<file path="src/rtl/button_conditioner.sv">
// button_conditioner: synchronizes and debounces one raw button, emitting press/release/auto-repeat pulses.
module button_conditioner #(
  parameter int DEBOUNCE_CYCLES = 100_000,
  parameter int REPEAT_DELAY    = 50_000_000,
  parameter int REPEAT_PERIOD   = 10_000_000,
  parameter bit ACTIVE_LOW      = 1'b0
) (
  input  logic clk,
  input  logic reset,
  input  logic btn_raw,
  output logic level,
  output logic press,
  output logic release_pulse,
  output logic repeat_pulse,
  output logic event_pulse
);
  localparam int RMAX = REPEAT_DELAY > REPEAT_PERIOD ? REPEAT_DELAY : REPEAT_PERIOD;
  localparam int DW = $clog2(DEBOUNCE_CYCLES + 1);
  localparam int RW = $clog2(RMAX + 1);
  localparam logic [DW-1:0] D_LAST  = DW'(DEBOUNCE_CYCLES - 1);
  localparam logic [RW-1:0] RD_LAST = RW'(REPEAT_DELAY == 0 ? 0 : REPEAT_DELAY - 1);
  localparam logic [RW-1:0] RP_LAST = RW'(REPEAT_PERIOD - 1);
  typedef enum logic [1:0] {IDLE, PRESS_WAIT, HELD, RELEASE_WAIT} state_t;
  state_t state, state_n;
  logic sync1, sync2, btn;
  logic [DW-1:0] cnt, cnt_n;
  logic [RW-1:0] rpt_cnt, rpt_n;
  logic first, first_n, press_n, release_n, repeat_n, level_n;
  assign btn = sync2 ^ ACTIVE_LOW;
  assign event_pulse = press | repeat_pulse;
  always_ff @(posedge clk or posedge reset)
    if (reset) {sync1, sync2} <= {2{ACTIVE_LOW}};
    else {sync1, sync2} <= {btn_raw, sync1};
  always_ff @(posedge clk or posedge reset)
    if (reset) begin
      state         <= IDLE;
      cnt           <= '0;
      rpt_cnt       <= '0;
      first         <= 1'b0;
      level         <= 1'b0;
      press         <= 1'b0;
      release_pulse <= 1'b0;
      repeat_pulse  <= 1'b0;
    end else begin
      state         <= state_n;
      cnt           <= cnt_n;
      rpt_cnt       <= rpt_n;
      first         <= first_n;
      level         <= level_n;
      press         <= press_n;
      release_pulse <= release_n;
      repeat_pulse  <= repeat_n;
    end
  always_comb begin
    state_n   = state;
    cnt_n     = cnt;
    rpt_n     = rpt_cnt;
    first_n   = first;
    press_n   = 1'b0;
    release_n = 1'b0;
    repeat_n  = 1'b0;
    case (state)
      IDLE:
        if (btn) begin
          state_n = PRESS_WAIT;
          cnt_n   = '0;
        end
      PRESS_WAIT:
        if (!btn) state_n = IDLE;
        else if (cnt == D_LAST) begin
          state_n = HELD;
          press_n = 1'b1;
          rpt_n   = '0;
          first_n = 1'b1;
        end else cnt_n = cnt + DW'(1);
      HELD:
        if (!btn) begin
          state_n = RELEASE_WAIT;
          cnt_n   = '0;
        end else if (REPEAT_DELAY != 0) begin
          if (rpt_cnt == (first ? RD_LAST : RP_LAST)) begin
            repeat_n = 1'b1;
            rpt_n    = '0;
            first_n  = 1'b0;
          end else rpt_n = rpt_cnt + RW'(1);
        end
      RELEASE_WAIT:
        if (btn) state_n = HELD;
        else if (cnt == D_LAST) begin
          state_n   = IDLE;
          release_n = 1'b1;
        end else cnt_n = cnt + DW'(1);
      default: state_n = IDLE;
    endcase
    level_n = (state_n == HELD) || (state_n == RELEASE_WAIT);
  end
endmodule
</file>
<file path="config.mk">
export PLATFORM = ihp-sg13g2
export DESIGN_NAME = button_conditioner
export DESIGN_NICKNAME = d
export VERILOG_FILES = /design/src/rtl/button_conditioner.sv
export SDC_FILE = /design/constraint.sdc
export NUM_CORES = 1
export LEC_CHECK = 0
export BUFFER_PORTS_ARGS = -buffer_cell sg13g2_buf_2
export CORE_UTILIZATION = 60
export CTS_BUF_LIST = sg13g2_buf_2
export DETAILED_ROUTE_END_ITERATION = 16
export PLACE_DENSITY = 0.8
export SYNTH_ARGS = -nofsm -noshare
export SYNTH_HDL_FRONTEND = slang
export SYNTH_SLANG_ARGS = --single-unit
</file>
<file path="constraint.sdc">
create_clock -name clk -period 1.7 [get_ports clk]
set_input_delay 0.255 -clock clk [delete_from_list [all_inputs] [get_ports clk]]
set_output_delay 0.255 -clock clk [all_outputs]
set_load 0.05 [all_outputs]
</file>
# Word level (Yosys, flattened, before mapping)
# Index checks and enable logic that the tools add are counted.
# Widths: inputs -> output; s select.
[word_totals]
elab_cells = 65
output_inout_bits = 5
regBits = 52
inputBits = 3
[classes]
n_addsub = 2
mux = 32
bitwise = 1
n_eq_ne = 14
n_reduce_logical = 6
[ops]
columns = ["cell", "count"]
rows = [
  ["$mux 26", 5],
  ["$mux 17", 5],
  ["$pmux 17 s4", 1],
  ["$pmux 26 s2", 1],
  ["$add 26x1->26 const B", 1],
  ["$eq 26x26->1", 1],
  ["$add 17x1->17 const B", 1],
  ["$eq 17x17->1 const B", 1],
  ["$ne 2x2->1 const B", 7],
  ["$mux 1", 12],
  ["$mux 2", 6],
  ["$eq 2x2->1 const B", 4],
  ["$pmux 2 s4", 1],
  ["$reduce_and 4->1", 2],
  ["$reduce_and 5->1", 1],
  ["$eq 2x1->1 const B", 1],
  ["$logic_not 2->1", 1],
  ["$pmux 1 s2", 1],
  ["$reduce_bool 2->1", 1],
  ["$logic_or 1x1->1", 1],
  ["$or 1x1->1", 1],
]

# Depth between registers and ports, before layout
# Gate-level depths: netlist (run 1).
[logic_depth]
word_depth = 6
mapped_depth = 8
ltp_nobuf = 7

# Least setup slack after synthesis (run 1)
# Ideal clock, no wire load.
[synth_timing]
path_type = "reg2reg"
from = "register, netlist name level"
to = "register cnt[15]"
t_required_ns = 1.578
setup_slack_ns = 0.227
arrival_ns = 1.351
path_buffers = 1
setup_ns = 0.122
synth_period_minus_slack_ns = 1.473
stages_incl_launch_ff = 8
path_cell_list = "dfrbpq_1 -> buf_8 -> xor2_1 -> nand3_1 -> nor3_1 -> nand4_1 -> xor2_1 -> nor2_1"
[synth_rtl]
columns = ["element", "line", "text"]
rows = [
  ["to (signal assigned)", "46", "cnt <= cnt_n;"],
  ["to (decl)", "26", "logic [DW-1:0] cnt, cnt_n;"],
]

# Worst setup path in the final report (run 1)
[layout_timing]
from = "register rpt_cnt[3]"
to = "register rpt_cnt[19]"
[layout_via]
elab_chain_len = 4
elab_cells_between_ends = 5
cone_classes = "add/sub: 1; eq/ne: 1; mux: 3"
[layout_lines]
columns = ["element", "line", "text"]
rows = [
  ["from (decl)", "27", "logic [RW-1:0] rpt_cnt, rpt_n;"],
  ["from (signal assigned)", "47", "rpt_cnt <= rpt_n;"],
  ["$add 26x1->26 or $eq 26x26->1 (tied branches)", "85, 81", ""],
  ["$mux 26 *", "81", "if (rpt_cnt == (first ? RD_LAST : RP_LAST)) begin"],
  ["$mux 26 *", "77", "if (!btn) begin"],
  ["$pmux 26 s2 *", "62", "case (state)"],
]
# Every way passes the cells marked *; elsewhere a longest branch is shown, timed or not. The select of a mux whose other input is x is not followed.
# A chain may end at the register's enable or synchronous reset.

==> results of run 1 <==
-- cell usage in the layout (no fill, tap or decap), drive strengths merged, types with 13 or more instances in the layout --
cell and count:
nand4 15, dfrbpq 51, nand3 17, a21oi 13, inv 19, nor2 27, o21ai 34, nand2 24
buf 41, nor2b 15
-- flip-flops by register name, indices dropped and copies added (netlist names) --
| name | cells |
|---|---|
| rpt_cnt | 26 |
| first | 1 |
| cnt | 17 |
| release_pulse | 1 |
| sync1 | 1 |
| repeat_pulse | 1 |
| press | 1 |
| level | 1 |
| btn | 1 |
| state | 1 |
-- critical path, cell delays in order, from the launching register on --
cell and delay, ns:
dfrbpq_1 0.27, nand4_1 0.19, or2_1 0.17, nor4_2 0.27
a21oi_2 0.19, buf_1 0.17, a22oi_1 0.11, o21ai_1 0.06
-- worst paths after layout --
| check | from | endpoint | cells after the start |
|---|---|---|---|
| setup / recovery | rpt_cnt[3] | rpt_cnt[19] | 7 |
| hold / removal | btn_raw | sync1 | 1 |
| setup reg to reg | rpt_cnt[3] | rpt_cnt[19] | 7 |
| hold reg to reg | sync1 | btn | 0 |
| max in group asynchronous | reset | rpt_cnt[11] | 4 |
| min in group asynchronous | reset | rpt_cnt[17] | 2 |
-- power by group --
group	switching [mW]	internal (mW)	total (mW)
clock	0.254	0.114	0.368
sequential	0.00885	1.62	1.62
combinational	0.0365	0.0142	0.0507
-- area by class of cell --
class	count	area [µm²]
repair buffers	32	254
flip-flops and latches	51	2500
clock inverters	5	27.2
clock buffers	9	81.6
inverters	14	76.2
fillers	387	2660
multi-input cells	226	2240
-- stage by stage --
stage / hold slack (ns) / area, µm² / std cells / worst slack, ns
floorplan: 0.184 / 4950 / 300 / 0.227
global placement: 0.184 / 5070 / 323 / 0.209
detailed placement: 0.185 / 5070 / 323 / 0.152
CTS: 0.0624 / 5180 / 337 / 0.123
global route: 0.0242 / 5180 / 337 / 0.0306
finish: 0.0797 / 5180 / 337 / 0.155
-- cells by family after synthesis --
group	Yosys count
flip-flops	51
multiplexers	3
XOR/XNOR	16
buffers and inverters	23
AO/OA/AOI/OAI	61
AND/OR/NAND/NOR	146
-- per-layer routing --
| layer | vias up | GRT usage, % | part of all wire [%] |
|---|---|---|---|
| Metal3 | 51 | 11.5 | 45 |
| Metal4 | 0 | 0 | 3.3 |
| Metal2 | 1007 | 18.5 | 51 |
| Metal5 | - | 0 | 0 |
| Metal1 | 1169 | - | - |
-- timing repair --
item	in CTS	in global routing
hold endpoints to repair	0	0
gates resized for setup	0	1
setup endpoints to repair	0	5
hold buffers	0	0
==> results by group, run 1 <==
Run status
  – Outcome: completed

Timing
  – Setup TNS: 0 ns
  – Final Cycle Share: 90.9%
  – Final Max Tran Viols: 0
  – RSZ-0062 raised after global routing: no
  – Slew @ Worst Pin: 0.351 ns
  – Relative slew slack: 86.0%
  – Pins over their fanout limit: 0
  – Clock skew: 0.0114 ns
  – Hold Fails Final Rpt: 0
  – Post-layout min period: 1.55 ns
  – Max Clk Rate: 647 MHz
  – # setup viols final: 0

Yosys
  – Largest cells by area after synthesis: dfrbpq_1 50%, o21ai_1 6.2%, nor2_1 3.8%
  – Synth top cells by count: 51 x dfrbpq_1, 34 x o21ai_1, 26 x nor2_1
  – Compound-Gate Fraction of Synth Area: 11.9%
  – Post-Syn Instances: 300
  – Synth top area share: 50.5%
  – Ys Warns: 1
  – Simple-gate area share of the yosys netlist: 27.5%
  – Synth cell types: 31
  – XOR/XNOR share of the synthesized area: 4.69%
  – Main combinational cell family by area after synthesis: simple AND/OR/NAND/NOR gates
  – Synthesized area per cell: 16.5 µm²
  – Mapped Area: 0.00495 mm²
  – Mux contribution to synthesized area: 1.10%
  – Synthesized flop and latch total: 51
  – Post-synthesis sequential area ratio: 50.5%
  – Most frequent cell after synthesis: dfrbpq_1
  – Synth area leader: dfrbpq_1
  – Syn_nets: 303
  – Most used DFF post-synth: dfrbpq_1

Global route
  – Largest net degree at the start of global routing: 9
  – Vias in the first global route: 2256
  – Initial antenna violation count: 0
  – Global-route wire length before repair: 13.1 mm
  – Gr usage total: 7.28%
  – GRT Residual Overflow: 0

Finish
  – Synthesis-to-finish area growth: 4.69%
  – Fin nets: 337
  – Fin util: 66.1%
  – Ant. Diodes: 0
  – Share of cells above drive strength 1: 7.72%

Placed design
  – GP Congestion: 0.448
  – Number of port buffers: 7
  – DP HPWL: 5.83 mm

Die
  – Placement Rows: 23
  – Core area: 0.00785 mm²
  – I/O pins: 8
  – Height of the chip: 126 µm
  – Tapcell Cnt: 0
  – Chip Width: 126 µm
  – Die footprint: 0.0158 mm²
  – Initial Util: 63.1%

Clock tree
  – Worst-Skew Late Latency: 0.26 ns
  – Worst-path clk slew: 0.08 ns
  – Clock Path Buffers: 2
  – Num CTS Buffers: 9
  – Post-CTS Setup Bufs: 0
  – CTS sink cnt: 51
  – CTS tree: built
  – Depth of the CTS H-tree: 3
  – Clock root buffer: buf_2

Power
  – Lkg Pwr: 186 nW
  – Pwr per Cell Area: 394 mW/mm²
  – Total power: 2.04 mW
  – Max IR drop VDD: 3.79 mV

Detailed routing
  – Vias per cell: 6.61
  – Violation count after the first detailed-route iteration: 158
  – Drt first pass iters: 4
  – DR WL Metal3: 3.56 mm
  – Final WL: 7.84 mm
  – Final ANT Viol Nets: 0
  – Routed Metal4 length: 260 µm
  – Residual DRC: 0
  – Wire length per cell: 23.3 µm
  – Via Count: 2227
  – WL Metal2: 4.02 mm

Setup path
  – Crit. End Element: register
  – Startpoint Class: register
  – Critical path arrival: 1.69 ns
  – WS Path Type: register to register
  – Reg-to-reg slack, setup: 0.15 ns
  – Critical path peak fanout: 7
  – CP Data Required Time: 1.84 ns

Run
  – Max-cap viol count: 0

Hold path
  – Worst min path class: input pin to register
No activity file was read; power rests on OpenSTA's default activity.
==> run 2, diff against run 1 <==
- CORE_UTILIZATION: 60 -> 40
- PLACE_DENSITY: 0.8 -> default
==> run 2 against run 1 <==
Sequential power hardly changed. Register-to-register slack hardly changed. Worst hold slack worse by 0.021 ns. Power is 0.42% higher. First-iteration DRC count is 3.2% higher. Core utilization is 23 points lower. Sequential share of layout area is 0.051 points higher. Routed wire length is 0.92% higher. Via count is 0.81% higher. Cell area is 0.11% lower.
==> results by group, run 2 (synthesis results as in run 1) <==
Detailed routing
  – Residual DRC: 0 (unchanged)
  – Routed Metal4 length: 264 µm (was 260 µm)
  – Vias per cell: 6.66 (was 6.61)
  – Violation count after the first detailed-route iteration: 163 (was 158)
  – DR WL Metal3: 3.52 mm (was 3.56 mm)
  – Drt first pass iters: 4 (unchanged)
  – Final ANT Viol Nets: 0 (unchanged)
  – Wire length per cell: 23.5 µm (was 23.3 µm)
  – WL Metal2: 4.09 mm (was 4.02 mm)
  – Final WL: 7.91 mm (was 7.84 mm)
  – Via Count: 2245 (was 2227)

Timing
  – Hold Fails Final Rpt: 0 (unchanged)
  – Post-layout min period: 1.54 ns (was 1.55 ns)
  – Final Max Tran Viols: 0 (unchanged)
  – Setup TNS: 0 ns (unchanged)
  – Pins over their fanout limit: 0 (unchanged)
  – Slew @ Worst Pin: 0.325 ns (was 0.351 ns)
  – Final Cycle Share: 90.5% (was 90.9%)
  – Clock skew: 0.0130 ns (was 0.0114 ns)
  – # setup viols final: 0 (unchanged)
  – Max Clk Rate: 650 MHz (was 647 MHz)
  – RSZ-0062 raised after global routing: no (unchanged)
  – Relative slew slack: 87.0% (was 86.0%)

Clock tree
  – Num CTS Buffers: 9 (unchanged)
  – Depth of the CTS H-tree: 3 (unchanged)
  – Clock Path Buffers: 2 (unchanged)
  – CTS tree: built (unchanged)
  – Hold_buf cts: 0 (unchanged)
  – CTS sink cnt: 51 (unchanged)
  – Post_cts resized: 0 (unchanged)
  – Clock root buffer: buf_2 (unchanged)
  – Worst-path clk slew: 0.09 ns (was 0.08 ns)
  – Worst-Skew Late Latency: 0.27 ns (was 0.26 ns)
  – Post-CTS Setup Bufs: 0 (unchanged)

Placed design
  – DP HPWL: 5.82 mm (was 5.83 mm)
  – Number of port buffers: 7 (unchanged)
  – GP Congestion: 0.449 (was 0.448)

Finish
  – Ant. Diodes: 0 (unchanged)
  – Most frequent cells in the layout: 51 x dfrbpq_1, 34 x o21ai_1, 26 x nor2_1 (unchanged)
  – Fin util: 42.6% (was 66.1%)
  – Most common cell after layout, fill and taps aside: dfrbpq_1 (unchanged)
  – Synthesis-to-finish area growth: 4.58% (was 4.69%)
  – Largest regs: rpt_cnt (26), cnt (17) (unchanged)
  – Max FFs per register: 26 (unchanged)
  – Share of cells above drive strength 1: 7.42% (was 7.72%)
  – Fin nets: 337 (unchanged)
  – Largest Register: rpt_cnt (unchanged)

Power
  – Lkg Pwr: 455 nW (was 186 nW)
  – Pwr per Cell Area: 396 mW/mm² (was 394 mW/mm²)
  – Max IR drop VDD: 2.51 mV (was 3.79 mV)

Setup path
  – Crit-path max cell delay: 0.24 ns (was 0.27 ns)
  – Cell breakdown of the critical path: nand3_1 > or2_1 > nor4_2 > a21oi_1 > buf_1 > a22oi_1 > o21ai_1 (was nand4_1 > or2_1 > nor4_2 > a21oi_2 > buf_1 > a22oi_1 > o21ai_1)
  – Critical path peak fanout: 6 (was 7)
  – WS Path Type: register to register (unchanged)
  – CP Data Required Time: 1.86 ns (was 1.84 ns)
  – R2r worst-path depth: 7 (unchanged)
  – Startpoint Class: register (unchanged)
  – Buffers & Inverters on Critical Path: 1 (unchanged)
  – Reg-to-reg slack, setup: 0.16 ns (was 0.15 ns)
  – CP top delay family: simple AND/OR/NAND/NOR gates (unchanged)
  – Crit. End Element: register (unchanged)
  – Reg2Reg Launch Point: rpt_cnt[0] (was rpt_cnt[3])
  – Critical path arrival: 1.70 ns (was 1.69 ns)
  – CP max-delay cell: dfrbpq_1 (unchanged)
  – Worst reg2reg path endpoint: rpt_cnt[15] (was rpt_cnt[19])

Die
  – I/O pins: 8 (unchanged)
  – Die footprint: 0.0214 mm² (was 0.0158 mm²)
  – Tapcell Cnt: 0 (unchanged)
  – Placement Rows: 29 (was 23)
  – Initial Util: 40.7% (was 63.1%)
  – Core area: 0.0122 mm² (was 0.00785 mm²)
  – Height of the chip: 146 µm (was 126 µm)
  – Chip Width: 146 µm (was 126 µm)

Hold path
  – HP Start: btn_raw (unchanged)
  – Hold Crit Endpoint: sync1 (unchanged)
  – Worst min path class: input pin to register (unchanged)
  – Hold depth: 1 (unchanged)

Global route
  – GRT Residual Overflow: 0 (unchanged)
  – Global-route wire length before repair: 13.7 mm (was 13.1 mm)
  – Gr usage total: 5.45% (was 7.28%)
  – Largest net degree at the start of global routing: 9 (unchanged)
  – Vias in the first global route: 2286 (was 2256)
  – Initial antenna violation count: 0 (unchanged)

Run status
  – Outcome: completed (unchanged)

Run
  – Max-cap viol count: 0 (unchanged)
-- run 2: changes by cell type in the layout (fill, tap and decap cells not counted) --
cell and change:
a21oi_2 -1, a21oi_1 +1
-- run 2: worst max-delay path by stage --
stage,from,cells past startpoint,end,slack [ns]
floorplan,level,7,cnt[15],0.23
global placement,state[0],7,cnt[16],0.26
detailed placement,rpt_cnt[0],7,rpt_cnt[15],0.20
CTS,rpt_cnt[3],7,rpt_cnt[15],0.19
global route,rpt_cnt[3],7,rpt_cnt[15],0.03
finish,rpt_cnt[0],7,rpt_cnt[15],0.16
-- run 2: stage by stage --
step | hold WS [ns] | setup slack, ns | area [µm²] | cells | total power [mW]
5_1_grt | 0.00855 | 0.0278 | 5180 | 337 | 2.12
2_1_floorplan | 0.184 | 0.227 | 4950 | 300 | 1.70
4_1_cts | 0.0501 | 0.188 | 5180 | 337 | 2.07
3_5_place_dp | 0.197 | 0.203 | 5070 | 323 | 1.71
3_3_place_gp | 0.200 | 0.263 | 5070 | 323 | 1.71
6_report | 0.0588 | 0.161 | 5180 | 337 | 2.05
-- run 2: area by class of cell --
type | instances | area [µm²]
multi-input combinational | 226 | 2240
clock inverter | 5 | 27.2
fill | 738 | 6980
inverter | 14 | 76.2
timing repair buffer | 32 | 254
clock buffer | 9 | 81.6
sequential | 51 | 2500
-- run 2: per-layer routing --
metal	vias to the layer above	track usage (%)	part of all wire, %
Metal2	1021	14.1	52
Metal3	51	8.31	45
Metal5	-	0	0.42
Metal4	3	0.108	3.3
Metal1	1170	-	-
-- run 2: worst reg2reg max path: stages (launching register included) --
cell	delay (ns)
dfrbpq_1	0.24
nand3_1	0.20
or2_1	0.18
nor4_2	0.22
a21oi_1	0.24
buf_1	0.18
a22oi_1	0.11
o21ai_1	0.07
-- run 2: report_power, final --
| part | switching [mW] | internal, mW |
|---|---|---|
| logic | 0.0345 | 0.0142 |
| registers | 0.0104 | 1.61 |
| clock network | 0.264 | 0.115 |
==> run 3, diff against run 2 <==
- CORE_ASPECT_RATIO: default -> 0.9
- CORE_MARGIN: default -> 20
- TNS_END_PERCENT: default -> 20
==> run 3 against run 2 <==
Core utilization up 0.80 points. Die area grew 7.0%. Sequential share of layout area increased by 0.10 points. Worst hold slack improved by 0.021 ns. Clock skew down 0.0021 ns. Flip-flop and latch count did not move. Sequential power about the same. Via count about the same. Clock-buffer cell count did not move. Power down 0.77%.
==> results by group, run 3 (synthesis results as in run 1) <==
Timing
  – Clock skew: 0.0109 ns (was 0.0130 ns)
  – # setup viols final: 0 (unchanged)
  – Hold Fails Final Rpt: 0 (unchanged)
  – Slew @ Worst Pin: 0.389 ns (was 0.325 ns)
  – RSZ-0062 raised after global routing: no (unchanged)
  – Max Clk Rate: 634 MHz (was 650 MHz)
  – Pins over their fanout limit: 0 (unchanged)
  – Final worst setup slack: 0.124 ns (was 0.161 ns)
  – Final Max Tran Viols: 0 (unchanged)
  – Relative slew slack: 84.5% (was 87.0%)
  – Final Cycle Share: 92.7% (was 90.5%)
  – Post-layout min period: 1.58 ns (was 1.54 ns)
  – Setup TNS: 0 ns (unchanged)

Setup path
  – CP max-delay cell: dfrbpq_1 (unchanged)
  – Crit-path max cell delay: 0.26 ns (was 0.24 ns)
  – Startpoint Class: register (unchanged)
  – CP most frequent cell: a21oi_1
  – Crit. End Element: register (unchanged)
  – WS Path Type: register to register (unchanged)
  – Critical path peak fanout: 7 (was 6)
  – CP Data Required Time: 1.84 ns (was 1.86 ns)
  – Cell breakdown of the critical path: nand4_1 > or2_1 > nor4_2 > a21oi_1 > buf_1 > a21oi_1 > a21oi_1 (was nand3_1 > or2_1 > nor4_2 > a21oi_1 > buf_1 > a22oi_1 > o21ai_1)
  – Critical path arrival: 1.72 ns (was 1.70 ns)

Finish
  – Max FFs per register: 26 (unchanged)
  – Synthesis-to-finish area growth: 4.36% (was 4.58%)
  – Fin nets: 336 (was 337)
  – Largest regs: rpt_cnt (26), cnt (17) (unchanged)
  – Fin util: 43.4% (was 42.6%)
  – Ant. Diodes: 0 (unchanged)
  – Most frequent cells in the layout: 51 x dfrbpq_1, 34 x o21ai_1, 26 x nor2_1 (unchanged)
  – Most common cell after layout, fill and taps aside: dfrbpq_1 (unchanged)
  – Share of cells above drive strength 1: 6.85% (was 7.42%)
  – Largest Register: rpt_cnt (unchanged)

Clock tree
  – Depth of the CTS H-tree: 3 (unchanged)
  – Clock Path Buffers: 2 (unchanged)
  – Clock root buffer: buf_2 (unchanged)
  – CTS tree: built (unchanged)
  – Post-CTS Setup Bufs: 0 (unchanged)
  – Num CTS Buffers: 9 (unchanged)
  – Hold_buf cts: 0 (unchanged)
  – Post_cts resized: 0 (unchanged)
  – Worst-Skew Late Latency: 0.26 ns (was 0.27 ns)
  – CTS sink cnt: 51 (unchanged)
  – Worst-path clk slew: 0.08 ns (was 0.09 ns)

Detailed routing
  – Final WL: 7.68 mm (was 7.91 mm)
  – Violation count after the first detailed-route iteration: 106 (was 163)
  – Via Count: 2244 (was 2245)
  – Vias per cell: 6.68 (was 6.66)
  – Wire length per cell: 22.8 µm (was 23.5 µm)
  – Residual DRC: 0 (unchanged)
  – Final ANT Viol Nets: 0 (unchanged)
  – Drt first pass iters: 6 (was 4)

Die
  – I/O pins: 8 (unchanged)
  – Core area: 0.0119 mm² (was 0.0122 mm²)
  – Chip Width: 157 µm (was 146 µm)
  – Tapcell Cnt: 0 (unchanged)
  – Height of the chip: 146 µm (about the same)
  – Initial Util: 41.6% (was 40.7%)
  – Die footprint: 0.0229 mm² (was 0.0214 mm²)
  – Placement Rows: 27 (was 29)

Power
  – Pwr per Cell Area: 394 mW/mm² (was 396 mW/mm²)
  – Max IR drop VDD: 4.26 mV (was 2.51 mV)
  – Lkg Pwr: 432 nW (was 455 nW)

Global route
  – Vias in the first global route: 2288 (was 2286)
  – Global-route wire length before repair: 12.7 mm (was 13.7 mm)
  – GRT Residual Overflow: 0 (unchanged)
  – Initial antenna violation count: 0 (unchanged)
  – Largest net degree at the start of global routing: 9 (unchanged)
  – Gr usage total: 4.69% (was 5.45%)

Placed design
  – GP Congestion: 0.464 (was 0.449)
  – DP HPWL: 5.72 mm (was 5.82 mm)
  – Setup Slack @ Placement: 0.165 ns (was 0.203 ns)
  – Number of port buffers: 7 (unchanged)

Run status
  – Outcome: completed (unchanged)

Run
  – Max-cap viol count: 0 (unchanged)

Hold path
  – Worst min path class: input pin to register (unchanged)
-- run 3: changes by cell type in the layout (fill, tap and decap cells not counted) --
cell   delta
buf_1     +1
buf_2     -2
-- run 3: power breakdown --
part,internal [mW],switching (mW)
combinational,0.0137,0.0335
sequential,1.62,0.0102
clock,0.114,0.248
-- run 3: per-stage QoR --
stage	power [mW]	instance area (µm²)	std cells	hold slack (ns)
3_3_place_gp	1.71	5060	322	0.187
2_1_floorplan	1.70	4950	300	0.184
4_1_cts	2.05	5170	336	0.0632
3_5_place_dp	1.71	5060	322	0.187
5_1_grt	2.09	5170	336	0.0364
6_report	2.04	5170	336	0.0799
-- run 3: area by class of cell --
cell class	instances	area, µm²
Clock buffer	9	81.6
Clock inverter	5	27.2
Fill cell	748	6740
Inverter	14	76.2
Multi-Input combinational cell	226	2240
Sequential cell	51	2500
Timing Repair Buffer	31	243
-- run 3: final timing paths --
kind / slack, ns / startpoint / depth (start not counted) / end
max: 0.12 / rpt_cnt[3] / 7 / rpt_cnt[9]
min: 0.08 / btn_raw / 1 / sync1
max reg2reg: 0.12 / rpt_cnt[3] / 7 / rpt_cnt[9]
min reg2reg: 0.21 / sync1 / 0 / btn
max in group asynchronous: 0.93 / reset / 4 / rpt_cnt[5]
min in group asynchronous: 0.31 / reset / 2 / cnt[12]
-- run 3: critical path: cells and delay by family (launching register included) --
family,cells,cell delay [ns]
AO/OA/AOI/OAI,3,0.42
AND/OR/NAND/NOR,3,0.60
flip-flops,1,0.26
buffers and inverters,1,0.19
-- run 3: per-layer routing --
metal,routed length (µm),up-vias,GRT usage [%]
Metal3,3780,44,8.42
Metal2,3690,1029,10.4
Metal4,203,0,0.0982
Metal5,0,-,0
Metal1,-,1171,-
